**src/rtl/lsu_core_pkg.sv**
```systemverilog
// Shared funct3 codes, FSM state encoding and helpers for the load/store unit.
package lsu_core_pkg;

    localparam logic [2:0] F3_LB  = 3'b000;
    localparam logic [2:0] F3_LH  = 3'b001;
    localparam logic [2:0] F3_LW  = 3'b010;
    localparam logic [2:0] F3_LD  = 3'b011;
    localparam logic [2:0] F3_LBU = 3'b100;
    localparam logic [2:0] F3_LHU = 3'b101;
    localparam logic [2:0] F3_LWU = 3'b110;

    localparam logic [2:0] F3_SB  = 3'b000;
    localparam logic [2:0] F3_SH  = 3'b001;
    localparam logic [2:0] F3_SW  = 3'b010;
    localparam logic [2:0] F3_SD  = 3'b011;

    typedef enum logic [1:0] {
        S_IDLE = 2'd0,
        S_REQ  = 2'd1,
        S_WAIT = 2'd2,
        S_ERR  = 2'd3
    } lsu_state_e;

    // Byte-enable pattern for an access of 2**size bytes, before lane shifting.
    function automatic logic [7:0] size_mask(input logic [2:0] funct3);
        case (funct3)
            F3_SB:   return 8'h01;
            F3_SH:   return 8'h03;
            F3_SW:   return 8'h0F;
            default: return 8'hFF;
        endcase
    endfunction

endpackage

```
**src/rtl/lsu_align.sv**
```systemverilog
// Combinational lane logic: legality check, store shift/strobes, load extract/extend.
module lsu_align
    import lsu_core_pkg::*;
#(
    parameter int XLEN   = 64,
    parameter int ADDR_W = 64,
    localparam int OFF_W  = $clog2(XLEN / 8),
    localparam int STRB_W = XLEN / 8
) (
    input  logic              is_load,
    input  logic              is_store,
    input  logic [2:0]        funct3,
    input  logic [ADDR_W-1:0] addr,
    input  logic [XLEN-1:0]   wdata,
    input  logic [2:0]        rsp_funct3,
    input  logic [OFF_W-1:0]  rsp_off,
    input  logic [XLEN-1:0]   rdata,
    output logic              legal,
    output logic [ADDR_W-1:0] lane_addr,
    output logic [XLEN-1:0]   wdata_sh,
    output logic [STRB_W-1:0] wstrb,
    output logic [XLEN-1:0]   rdata_ext
);

    logic [OFF_W-1:0] off;
    logic             misalign;
    logic             bad_code;
    logic             bad_xlen;
    logic [XLEN-1:0]  sh;

    assign off = addr[OFF_W-1:0];

    always_comb begin
        case (funct3[1:0])
            2'b01:   misalign = addr[0];
            2'b10:   misalign = |addr[1:0];
            2'b11:   misalign = |addr[2:0];
            default: misalign = 1'b0;
        endcase
        if (is_store)
            bad_code = funct3 > F3_SD;
        else if (is_load)
            bad_code = funct3 == 3'b111;
        else
            bad_code = 1'b1;
        // Doubleword and LWU have no meaning on a 32-bit datapath.
        bad_xlen = (XLEN == 32) && (funct3 == F3_LD || funct3 == F3_LWU);
        legal    = !(misalign || bad_code || bad_xlen);
    end

    assign lane_addr = addr & ~ADDR_W'(STRB_W - 1);
    assign wdata_sh  = wdata << {off, 3'b000};
    assign wstrb     = is_store ? (STRB_W'(size_mask(funct3)) << off) : '0;

    assign sh = rdata >> {rsp_off, 3'b000};

    always_comb begin
        case (rsp_funct3)
            F3_LB:   rdata_ext = XLEN'($signed(sh[7:0]));
            F3_LBU:  rdata_ext = XLEN'(sh[7:0]);
            F3_LH:   rdata_ext = XLEN'($signed(sh[15:0]));
            F3_LHU:  rdata_ext = XLEN'(sh[15:0]);
            F3_LW:   rdata_ext = XLEN'($signed(sh[31:0]));
            F3_LWU:  rdata_ext = XLEN'(sh[31:0]);
            default: rdata_ext = sh;
        endcase
    end

endmodule

```
**src/rtl/lsu_core.sv**
```systemverilog
// MEM-stage load/store unit: one outstanding access over a req/gnt/rvalid bus.
module lsu_core
    import lsu_core_pkg::*;
#(
    parameter int XLEN   = 64,
    parameter int ADDR_W = 64
) (
    input  logic                clk_i,
    input  logic                rst_n_i,
    input  logic                req_valid_i,
    output logic                req_ready_o,
    input  logic                is_load_i,
    input  logic                is_store_i,
    input  logic [2:0]          funct3_i,
    input  logic [ADDR_W-1:0]   addr_i,
    input  logic [XLEN-1:0]     wdata_i,
    output logic                rsp_valid_o,
    output logic [XLEN-1:0]     rdata_o,
    output logic                err_o,
    output logic                mem_req_o,
    output logic                mem_we_o,
    output logic [ADDR_W-1:0]   mem_addr_o,
    output logic [XLEN-1:0]     mem_wdata_o,
    output logic [XLEN/8-1:0]   mem_wstrb_o,
    input  logic                mem_gnt_i,
    input  logic                mem_rvalid_i,
    input  logic [XLEN-1:0]     mem_rdata_i
);

    localparam int OFF_W = $clog2(XLEN / 8);

    lsu_state_e          state;
    logic                ld_q;
    logic [2:0]          f3_q;
    logic [OFF_W-1:0]    off_q;
    logic                legal;
    logic                done;
    logic [ADDR_W-1:0]   lane_addr;
    logic [XLEN-1:0]     wdata_sh;
    logic [XLEN/8-1:0]   wstrb;
    logic [XLEN-1:0]     rdata_ext;

    // Request side works on the live inputs; response side on the registered request.
    lsu_align #(.XLEN(XLEN), .ADDR_W(ADDR_W)) u_align (
        .is_load    (is_load_i),
        .is_store   (is_store_i),
        .funct3     (funct3_i),
        .addr       (addr_i),
        .wdata      (wdata_i),
        .rsp_funct3 (f3_q),
        .rsp_off    (off_q),
        .rdata      (mem_rdata_i),
        .legal      (legal),
        .lane_addr  (lane_addr),
        .wdata_sh   (wdata_sh),
        .wstrb      (wstrb),
        .rdata_ext  (rdata_ext)
    );

    assign done = mem_rvalid_i &&
                  ((state == S_WAIT) || (state == S_REQ && mem_gnt_i));

    always_ff @(posedge clk_i or negedge rst_n_i) begin
        if (!rst_n_i) begin
            state       <= S_IDLE;
            req_ready_o <= 1'b1;
            rsp_valid_o <= 1'b0;
            rdata_o     <= '0;
            err_o       <= 1'b0;
            mem_req_o   <= 1'b0;
            mem_we_o    <= 1'b0;
            mem_addr_o  <= '0;
            mem_wdata_o <= '0;
            mem_wstrb_o <= '0;
            ld_q        <= 1'b0;
            f3_q        <= '0;
            off_q       <= '0;
        end else begin
            rsp_valid_o <= 1'b0;
            case (state)
                S_IDLE: begin
                    if (req_valid_i) begin
                        req_ready_o <= 1'b0;
                        ld_q        <= is_load_i;
                        f3_q        <= funct3_i;
                        off_q       <= addr_i[OFF_W-1:0];
                        if (legal) begin
                            state       <= S_REQ;
                            mem_req_o   <= 1'b1;
                            mem_we_o    <= is_store_i;
                            mem_addr_o  <= lane_addr;
                            mem_wdata_o <= is_store_i ? wdata_sh : '0;
                            mem_wstrb_o <= wstrb;
                        end else begin
                            state       <= S_ERR;
                            rsp_valid_o <= 1'b1;
                            err_o       <= 1'b1;
                        end
                    end
                end
                S_REQ: begin
                    if (mem_gnt_i) begin
                        mem_req_o <= 1'b0;
                        state     <= S_WAIT;
                    end
                end
                S_WAIT: ;
                S_ERR: begin
                    state       <= S_IDLE;
                    req_ready_o <= 1'b1;
                    err_o       <= 1'b0;
                end
                default: state <= S_IDLE;
            endcase
            // Completion overrides the REQ->WAIT step when gnt and rvalid coincide.
            if (done) begin
                state       <= S_IDLE;
                req_ready_o <= 1'b1;
                rsp_valid_o <= 1'b1;
                err_o       <= 1'b0;
                if (ld_q)
                    rdata_o <= rdata_ext;
            end
        end
    end

endmodule

```
**config.mk**
```make
export PLATFORM = asap7
export DESIGN_NAME = lsu_core
export DESIGN_NICKNAME = d
export VERILOG_FILES = /design/src/rtl/lsu_core_pkg.sv /design/src/rtl/lsu_align.sv /design/src/rtl/lsu_core.sv
export SDC_FILE = /design/constraint.sdc
export NUM_CORES = 1
export LEC_CHECK = 0
export ABC_AREA = 1
export ABC_CLOCK_PERIOD_IN_PS = 980
export BUFFER_PORTS_ARGS = -buffer_cell BUFx2_ASAP7_75t_R
export CAP_MARGIN = 40
export CORE_MARGIN = 1
export CORE_UTILIZATION = 38
export CORNER = WC
export DETAILED_ROUTE_END_ITERATION = 12
export PLACE_DENSITY_LB_ADDON = 0.15
export SLEW_MARGIN = 20
export SYNTH_ARGS = -nofsm -noshare
export SYNTH_HDL_FRONTEND = slang
export SYNTH_SLANG_ARGS = --single-unit
```
**constraint.sdc**
```tcl
# times in ps, capacitances in fF
create_clock -name clk_i -period 980 [get_ports clk_i]
set_input_delay 49 -clock clk_i [delete_from_list [all_inputs] [get_ports clk_i]]
set_output_delay 49 -clock clk_i [all_outputs]
set_load 0.5 [all_outputs]
```
==> metrics.txt, run 1 <==
Clock transition at path regs=22 ps; Mean Syn Cell Area=0.1217 um2; CP endpoint kind=flop; worst hold-check path type=in2reg; Clock Skew=10.41 ps; Max Slew Vio Count=0; Total Neg Setup Slack=0 ps; CP required=1061 ps; die width=25.97 um; Net Sw Frac=40.66%; VDD IR max=1.802 mV; Slew @ Worst Pin=240.6 ps; CTS Sinks=211; Max H-tree Level=1; Core ar.=568.4 um2; dominant cell type by area after synthesis=DFFASRHQNx1; Post-Synthesis Cell Area=218.2 um2; CTS buffer count=15; origin of the critical flop-to-flop path=off_q[1]; worst hold margin=4.428 ps; top cells by area, synth=DFFASRHQNx1 (37%), OAI21x1 (12%), NAND2x1 (11%); Cell variety after synth=31; fin crit share=67.64%; Critical Path Fanout Max=61; Die ar.=674.2 um2; GPL Wtd Cong=0.5572; DR DRC count=0; Clock power frac=13.5%; sequential area share after synthesis=36.65%; area share of the largest cell type after synthesis=36.65%; remaining global-route overflow=0; vias after detailed routing=17700; power per cell area=4328 nW/um2; CTS Root Cell=BUFx8; synthesized instance count=1793; Worst Hold End=mem_wdata_o[0]; postcts setup bufs=0; drt wl/cell=2.235 um; Skew-Pair Late Insertion Delay=120 ps; final WL=6047 um; Final min period=662.9 ps; Layout area overhead=26.90%; DR vias/cell=6.542; Top Ports=407; largest net degree at the start of global routing=85; Initial Util=38.40%; combinational share of power=56.8%; total track usage=10.68%; internal power=708.4 uW; depth of the worst hold-timing path=4; CP Class=reg2reg; Seq pwr share=29.7%; Switching Power=487.3 uW; yosys warns=1; CTS tree=built; final setup fails=0; Die Y=25.97 um; vias in the first global route=16890; Hold Vio Cnt, Final=0; First-pass DRT Iterations=3; fin nets=2722; min-delay src=wdata_i[0]; Slew HR=24.80%; Lkg Pwr=2785 nW; maximum clock path buffer count=3; R2R depth=8; Startpoint Class=flop; status=finished, final reports clean; max_cap viols=0; Register-to-Register Setup Slack=317 ps; RSZ-0062 raised after global routing=no; Post-DP HPWL=4615 um; CP arrival=744 ps; Max Freq=1509 MHz; capturing point of the worst reg2reg path=rdata_o[26]; count of state elements after synthesis=211; CTS Hold Buffers Added=183; n_diodes=0; detailed router's first-iteration violation count=280; Port-buffer cells=403; first-pass GRT wire length=9184 um; Final ANT Viol Nets=0; row count=88; share of cells above drive strength 1=34.05%
==> worst max-delay path by stage <==
stage	startpoint	end	cells after the start
finish	off_q[1]	rdata_o[26]	8
CTS	off_q[0]	rdata_o[26]	8
detailed placement	addr_i[2]	mem_wdata_o[6]	7
global placement	addr_i[2]	mem_wdata_o[7]	7
global route	off_q[0]	rdata_o[46]	8
floorplan	state[0]	rdata_o[23]	8
==> metal layers <==
layer | GRT usage [%] | part of all wire (%) | up-vias | routed length, um
M4 | 2.476 | 7.9 | 253 | 479
M7 | 0 | 0 | - | 0
M5 | 2.710 | 4.5 | 0 | 272
M2 | 23.26 | 36 | 9708 | 2188
M6 | 0 | 0 | 0 | 0
M1 | - | - | 6828 | -
M3 | 23.28 | 51 | 907 | 3107
==> state kept, by name, indices dropped and copies added, names as in the netlist, 2 cells and up <==
| register | flops |
|---|---|
| state | 2 |
| mem_wdata_o | 64 |
| mem_wstrb_o | 8 |
| off_q | 3 |
| mem_addr_o | 61 |
| rdata_o | 64 |
| f3_q | 3 |
==> logic make-up (layout without fill, tap and decap cells) <==
kind of cell | count (synthesis) | in the layout | synth area share (%)
simple gates | 607 | 607 | 24.76
other cells | 2 | 214 | 0.04008
compound gates | 537 | 537 | 27.16
flops | 211 | 211 | 36.65
buf+inv | 436 | 960 | 11.39
==> per-stage QoR <==
step	cell area, um2	util [%]	std cells	power, mW	worst slack (ps)
floorplan	227.5	-	2005	0.8612	539.3
global placement	253.2	44.54	2479	1.020	317.1
detailed placement	253.5	44.61	2481	1.027	308.9
CTS	272.8	48.00	2690	1.203	310.4
global route	276.9	48.73	2705	1.255	280.7
finish	276.9	48.73	2705	1.199	317.1
==> cells in the mapped netlist, drive strengths merged <==
cell type / count
INV: 309
NAND2: 282
OAI21: 231
DFFASRHQN: 211
AND2: 159
AOI21: 158
BUF: 127
AO21: 110
NOR2: 67
OR3: 40
AND3: 36
OA21: 29
OR2: 10
AOI22: 9
AND4: 4
OR4: 4
NAND3: 3
NOR3: 2
TIEHI: 1
TIELO: 1
==> critical path, cell delays in order (launching register included) <==
cell and delay, ps:
DFFASRHQNx1 98, BUFx5 98, OAI21x1 45, NOR2x1 30, OAI21x1 24, AOI21x1 61
NOR3x2 90, BUFx2 106, AOI21x1 32
==> placed cells by master (no fill, tap or decap) <==
cell	instances
NAND3x1	2
BUFx6f	6
OR2x2	10
AND2x2	159
OR4x1	4
INVx5	1
TIELOx1	3
TIEHIx1	211
AO21x1	110
NAND3x2	1
OAI21x1	231
CKINVDCx5p33	1
NOR2x2	1
BUFx24	5
BUFx8	8
BUFx5	4
DFFASRHQNx1	211
INVx2	2
NOR2x1	66
NAND2x1	282
AOI21x1	158
NOR3x2	2
INVx3	4
INVx4	3
BUFx10	2
BUFx2	600
INVx8	2
INVx1	302
OA21x2	29
BUFx16f	16
AOI22x1	9
BUFx3	4
AND3x1	35
AND3x2	1
OR3x1	40
AND4x1	4
==> final cells by class <==
type	count	area, um2
Clock inverter	6	0.8165
Sequential cell	211	79.99
Tap cell	176	5.132
Multi-Input combinational cell	1144	113.3
Tie cell	214	9.360
Timing Repair Buffer	625	49.51
Fill cell	3197	291.4
Inverter	309	13.78
Clock buffer	20	5.045
==> power groups by stage <==
stage | Combinational, mW | Sequential (mW) | Clock (mW)
finish | 0.680 | 0.356 | 0.162
global route | 0.721 | 0.361 | 0.172
CTS | 0.681 | 0.356 | 0.166
detailed placement | 0.666 | 0.360 | 0
global placement | 0.660 | 0.360 | 0
floorplan | 0.510 | 0.351 | 0
(Power assumes the default switching activity.)
==> run 2: changes to the inputs <==
--- a/config.mk
+++ b/config.mk
@@ -6,7 +6,7 @@
 export NUM_CORES = 1
 export LEC_CHECK = 0
 export ABC_AREA = 1
-export ABC_CLOCK_PERIOD_IN_PS = 980
+export ABC_CLOCK_PERIOD_IN_PS = 660
 export BUFFER_PORTS_ARGS = -buffer_cell BUFx2_ASAP7_75t_R
 export CAP_MARGIN = 40
 export CORE_MARGIN = 1
==> constraint.sdc (replaced) <==
# times in ps, capacitances in fF
create_clock -name clk_i -period 660 [get_ports clk_i]
set_input_delay 33 -clock clk_i [delete_from_list [all_inputs] [get_ports clk_i]]
set_output_delay 33 -clock clk_i [all_outputs]
set_load 0.5 [all_outputs]
==> run 2 against run 1 <==
  * Global-route usage increased by 0.20 points
  * Fmax increased by 14%
  * Die area unchanged
  * Clock skew decreased by 0.45 ps
  * Combinational power increased by 50%
  * Clock power increased by 66%
  * Largest power group unchanged
  * Largest cell class unchanged
  * Count of clock-buffer cells in the layout increased by 2
==> metrics.txt, run 2 (synthesis gave the netlist of run 1 again) <==
status=finished, final reports clean; vias after detailed routing=18230 (+3.0%); worst hold margin=4.396 ps (-0.03226 ps); CP required=744 ps (-317 ps); RSZ-0062 raised after global routing=no; vias in the first global route=17260 (+2.2%); die width=25.97 um (unchanged); Placed Cells=2494 (+0.52%); total track usage=10.88% (+0.20 points); sequential cell area=79.99 um2 (unchanged); Total Neg Setup Slack=0 ps (unchanged); CTS buffer count=16 (+1); worst hold-check path type=in2reg; power per cell area=6464 nW/um2 (+49%); CP Class=reg2reg; Die Y=25.97 um (unchanged); first-pass GRT wire length=9360 um (+1.9%); Final ANT Viol Nets=0 (unchanged); row count=88 (unchanged); Skew-Pair Late Insertion Delay=121 ps (about the same); DR vias/cell=6.518 (-0.36%); Hold Vio Cnt, Final=0 (unchanged); Max H-tree Level=1 (unchanged); n_diodes=0 (unchanged); Multi-input gate area=113.3 um2 (unchanged); detailed router's first-iteration violation count=330 (+18%); postcts setup bufs=0 (unchanged); final WL=6213 um (+2.7%); most common cell after layout, fill and taps aside=BUFx2; Post-DP HPWL=4655 um (+0.85%); maximum clock path buffer count=3 (unchanged); Startpoint Class=flop; M4 WL=536 um (+12%); CTS tree=built; Port-buffer cells=403 (unchanged); CP arrival=668 ps (-76 ps); Clock Skew=9.965 ps (-0.4497 ps); Clock transition at path regs=23 ps (about the same); CP endpoint kind=flop; share of cells above drive strength 1=36.36% (+2.3 points); Slew HR=21.57% (-3.2 points); First-pass DRT Iterations=4 (+1); Max Slew Vio Count=0 (unchanged); Max Freq=1713 MHz (+14%); Final min period=583.9 ps (-78.97 ps); Top Ports=407 (unchanged); max_cap viols=0 (unchanged); largest registers=mem_wdata_o x64, rdata_o x64, mem_addr_o x61; DR DRC count=0 (unchanged); CTS Sinks=211 (unchanged); Layout area overhead=28.97%; CTS Hold Buffers Added=275 (+50%); drt wl/cell=2.221 um (-0.63%); GPL Wtd Cong=0.5657 (+1.5%); DRT M2 WL=2188 um (unchanged); Lkg Pwr=2805 nW (+0.71%); Critical Path Fanout Max=70 (+15%); fin crit share=88.47% (+21 points); Post-DP Area=254.6 um2 (+0.42%); Slew @ Worst Pin=251.0 ps (+10.33 ps); fin cells=2797 (+3.4%); CTS Root Cell=BUFx8; largest net degree at the start of global routing=85 (unchanged); final setup fails=0 (unchanged); fill count=3120 (-2.4%); fin nets=2813 (+3.3%); remaining global-route overflow=0 (unchanged); Die ar.=674.2 um2 (unchanged); Initial Util=38.40% (unchanged); VDD IR max=1.992 mV (+11%); Core ar.=568.4 um2 (unchanged); DR WL M3=3258 um (+4.9%); Final Instance Area=281.5 um2 (+1.6%); most frequent cells in the layout=BUFx2 (689), INVx1 (302), NAND2x1 (282)
[run 2: cell count changes in the layout (fill, tap and decap cells not counted), moves of 2 or more]
cell	previous run	this run
BUFx5	4	9
BUFx16f	16	14
BUFx2	600	689
BUFx24	5	0
BUFx6f	6	4
BUFx3	4	11
[run 2: per-stage QoR]
stage,power [mW],utilization [%],setup slack [ps]
floorplan,1.278,-,219.3
global placement,1.518,44.79,92.24
detailed placement,1.525,44.79,85.31
CTS,1.831,49.52,78.57
global route,1.899,49.52,55.41
finish,1.820,49.52,76.10
[run 2: path summary, 6_finish.rpt]
kind	startpoint	to	slack, ps	depth (start not counted)
setup / recovery	off_q[0]	rdata_o[24]	76	8
hold / removal	mem_rdata_i[10]	rdata_o[10]	4	5
setup reg to reg	off_q[0]	rdata_o[24]	76	8
hold reg to reg	rdata_o[7]	rdata_o[7]	85	1
max in group asynchronous	rst_n_i	mem_addr_o[12]	558	4
min in group asynchronous	rst_n_i	rdata_o[43]	11	4
[run 2: where the power goes]
part	leakage [nW]	switching (mW)	internal, mW
registers	474	0.0573	0.471
logic	2190	0.561	0.458
clock network	137	0.118	0.151
[run 2: layout make-up]
cell class	instances	area share, %
clock buffers	22	2.103
clock inverters	6	0.2901
inverters	309	4.895
multi-input cells	1144	40.26
flip-flops and latches	211	28.42
well taps	176	1.823
tie cells	214	3.325
repair buffers	715	18.89
[run 2: worst max-delay path: stages, from the launching register on]
cell         delay, ps
DFFASRHQNx1        123
BUFx6f              86
NAND2x1             38
AOI21x1             30
OAI21x1             27
AOI21x1             65
NOR3x2              71
BUFx2               65
AOI21x1             22
[run 2: routing by layer]
metal | up-vias | global-route usage (%) | share of wire [%]
M7 | - | 0 | 0
M6 | 2 | 0.1204 | 0.11
M5 | 4 | 2.161 | 3.6
M4 | 265 | 2.998 | 8.6
M3 | 1028 | 24.21 | 52
M2 | 9922 | 23.11 | 35
M1 | 7011 | - | -
==> run 3: changes to the inputs <==
--- a/config.mk
+++ b/config.mk
@@ -7,12 +7,12 @@
 export LEC_CHECK = 0
 export ABC_AREA = 1
 export ABC_CLOCK_PERIOD_IN_PS = 660
-export BUFFER_PORTS_ARGS = -buffer_cell BUFx2_ASAP7_75t_R
 export CAP_MARGIN = 40
 export CORE_MARGIN = 1
 export CORE_UTILIZATION = 38
 export CORNER = WC
 export DETAILED_ROUTE_END_ITERATION = 12
+export DONT_BUFFER_PORTS = 1
 export PLACE_DENSITY_LB_ADDON = 0.15
 export SLEW_MARGIN = 20
 export SYNTH_ARGS = -nofsm -noshare
==> run 3 against run 2 <==
  * Worst hold slack worse by 3.7 ps
  * Clock power is 2% higher
  * Final cell count down 5.6%
  * Total power down 1.2%
  * Core utilization fell by 1.7 points
  * Routed wire length grew 3.0%
  * Critical endpoint is now rdata_o[61]
  * Largest cell class unchanged
  * Largest power group unchanged
==> metrics.txt, run 3 (synthesis gave the netlist of run 1 again) <==
status=finished, final reports clean; CTS Sinks=211 (unchanged); postcts setup bufs=0 (unchanged); Top Ports=407 (unchanged); most common cell after layout, fill and taps aside=BUFx2; Die Y=25.97 um (unchanged); share of cells above drive strength 1=32.33% (-4.0 points); max_cap viols=0 (unchanged); Critical Path Fanout Max=70 (unchanged); Final Instance Area=272.0 um2 (-3.4%); CP Class=reg2reg; CTS Root Cell=BUFx8; WP buf/inv=4 (+2); final setup fails=0 (unchanged); DR WL M3=3245 um (-0.40%); GPL Wtd Cong=0.5937 (+4.9%); Max H-tree Level=1 (unchanged); total track usage=10.75% (-0.13 points); Startpoint Class=flop; first-pass GRT wire length=9118 um (-2.6%); DR vias/cell=6.810 (+4.5%); Clock transition at path regs=22 ps (about the same); Layout area overhead=24.62%; M3 Track Usage GR=23.54% (-0.67 points); largest registers=mem_wdata_o x64, rdata_o x64, mem_addr_o x61; VDD IR max=2.341 mV (+18%); die width=25.97 um (unchanged); drt wl/cell=2.424 um (+9.1%); sequential cell area=79.99 um2 (unchanged); vias after detailed routing=17990 (-1.4%); global routing usage on M2=20.78% (-2.3 points); most frequent cells in the layout=BUFx2 (532), INVx1 (302), NAND2x1 (282); Slew @ Worst Pin=240.3 ps (-10.65 ps); Lkg Pwr=2680 nW (-4.5%); worst hold-check path type=in2reg; Post-DP Area=224.3 um2 (-12%); Hold Vio Cnt, Final=0 (unchanged); Max Slew Vio Count=0 (unchanged); Slew HR=24.90% (+3.3 points); Clock Skew=11.58 ps (+1.618 ps); Final min period=610.4 ps (+26.50 ps); CP arrival=702 ps (+34 ps); CP peak stage delay=124 ps (about the same); Core ar.=568.4 um2 (unchanged); maximum clock path buffer count=3 (unchanged); power per cell area=6612 nW/um2 (+2.3%); vias in the first global route=16140 (-6.5%); Final ANT Viol Nets=0 (unchanged); remaining global-route overflow=0 (unchanged); Placed Cells=2082 (-17%); origin of the critical flop-to-flop path=off_q[0]; CTS tree=built; busiest layer in global routing=M3; CP Cell Sequence=BUFx6f > NAND2x1 > AOI21x1 > BUFx2 > OAI21x1 > AOI21x1 > BUFx2 > NOR2x1 > BUFx2 > AOI21x1; Die ar.=674.2 um2 (unchanged); DR DRC count=0 (unchanged); CP endpoint kind=flop; Multi-input gate area=113.3 um2 (unchanged); Setup crit start=off_q[0]; DRT M2 WL=2074 um (-5.2%); CP required=751 ps (+8 ps); min-delay src=mem_rdata_i[42]; Skew-Pair Late Insertion Delay=123 ps (+2 ps); CTS buffer count=16 (unchanged); Initial Util=38.40% (unchanged); fill count=3062 (-1.9%); row count=88 (unchanged); Post-DP HPWL=4410 um (-5.3%); Top delay family on crit path=buffers and inverters; M4 WL=733 um (+37%); largest net degree at the start of global routing=212 (+150%); fin crit share=92.48% (+4.0 points); fin nets=2657 (-5.5%); n_diodes=0 (unchanged); CP max stage cell=DFFASRHQNx1; detailed router's first-iteration violation count=296 (-10%); M4 usage=4.855% (+1.9 points); fin cells=2641 (-5.6%); RSZ-0062 raised after global routing=no; Max Freq=1638 MHz (-4.3%); final WL=6401 um (+3.0%); Total Neg Setup Slack=0 ps (unchanged); Port-buffer cells=0 (-100%); First-pass DRT Iterations=4 (unchanged)
run 3: cell count changes in the layout (fill, tap and decap cells not counted):
cell / delta
BUFx2: -157
BUFx3: -5
BUFx5: -5
BUFx16f: +3
BUFx6f: +3
BUFx10: +2
BUFx24: +2
BUFx4f: +2
BUFx8: -1
CKINVDCx10: +1
INVx4: -1
INVx5: +1
INVx8: -1
run 3: path summary, 6_finish.rpt:
path	end	slack [ps]	depth (start not counted)
hold / removal	rdata_o[26]	0.7	6
max in group asynchronous	mem_wdata_o[62]	370	8
setup reg to reg	rdata_o[61]	50	10
hold reg to reg	rdata_o[7]	85	1
setup / recovery	rdata_o[61]	50	10
min in group asynchronous	mem_wdata_o[2]	30	6
run 3: final cells by class:
type,count,area share (%)
inverter,309,5.061
clock inverter,6,0.3860
tap,176,1.887
multi-input combinational,1144,41.66
timing repair buffer,559,15.95
clock buffer,22,2.198
tie,214,3.442
sequential,211,29.41
run 3: through the flow:
stage	utilization [%]	power [mW]	setup WS [ps]	hold slack (ps)
2_1_floorplan	-	1.278	219.3	-9.842
3_3_place_gp	39.46	1.358	97.68	10.16
3_5_place_dp	39.46	1.365	90.65	10.08
4_1_cts	46.22	1.783	52.65	-37.55
5_1_grt	47.85	1.875	24.20	0.3320
6_report	47.85	1.798	49.60	0.6982
run 3: worst reg2reg max path: stages, from the launching register on:
cell,delay [ps]
DFFASRHQNx1,124
BUFx6f,92
NAND2x1,51
AOI21x1,21
BUFx2,32
OAI21x1,17
AOI21x1,42
BUFx2,102
NOR2x1,45
BUFx2,38
AOI21x1,17
run 3: report_power, final:
group	switching [mW]	internal [mW]	total, mW
sequential	0.0590	0.471	0.531
clock	0.121	0.153	0.274
combinational	0.552	0.440	0.994
total	0.731	1.06	1.80
run 3: layer usage:
metal | part of all wire, % | up-vias
M4 | 11 | 293
M6 | 0 | 4
M5 | 5.4 | 6
M2 | 32 | 9853
M1 | - | 6699
M7 | 0 | -
M3 | 51 | 1130
run 3: timing repair:
item,CTS,global route
hold endpoints to repair,420,152
hold buffers,425,100
endpoints found under the setup margin,0,0
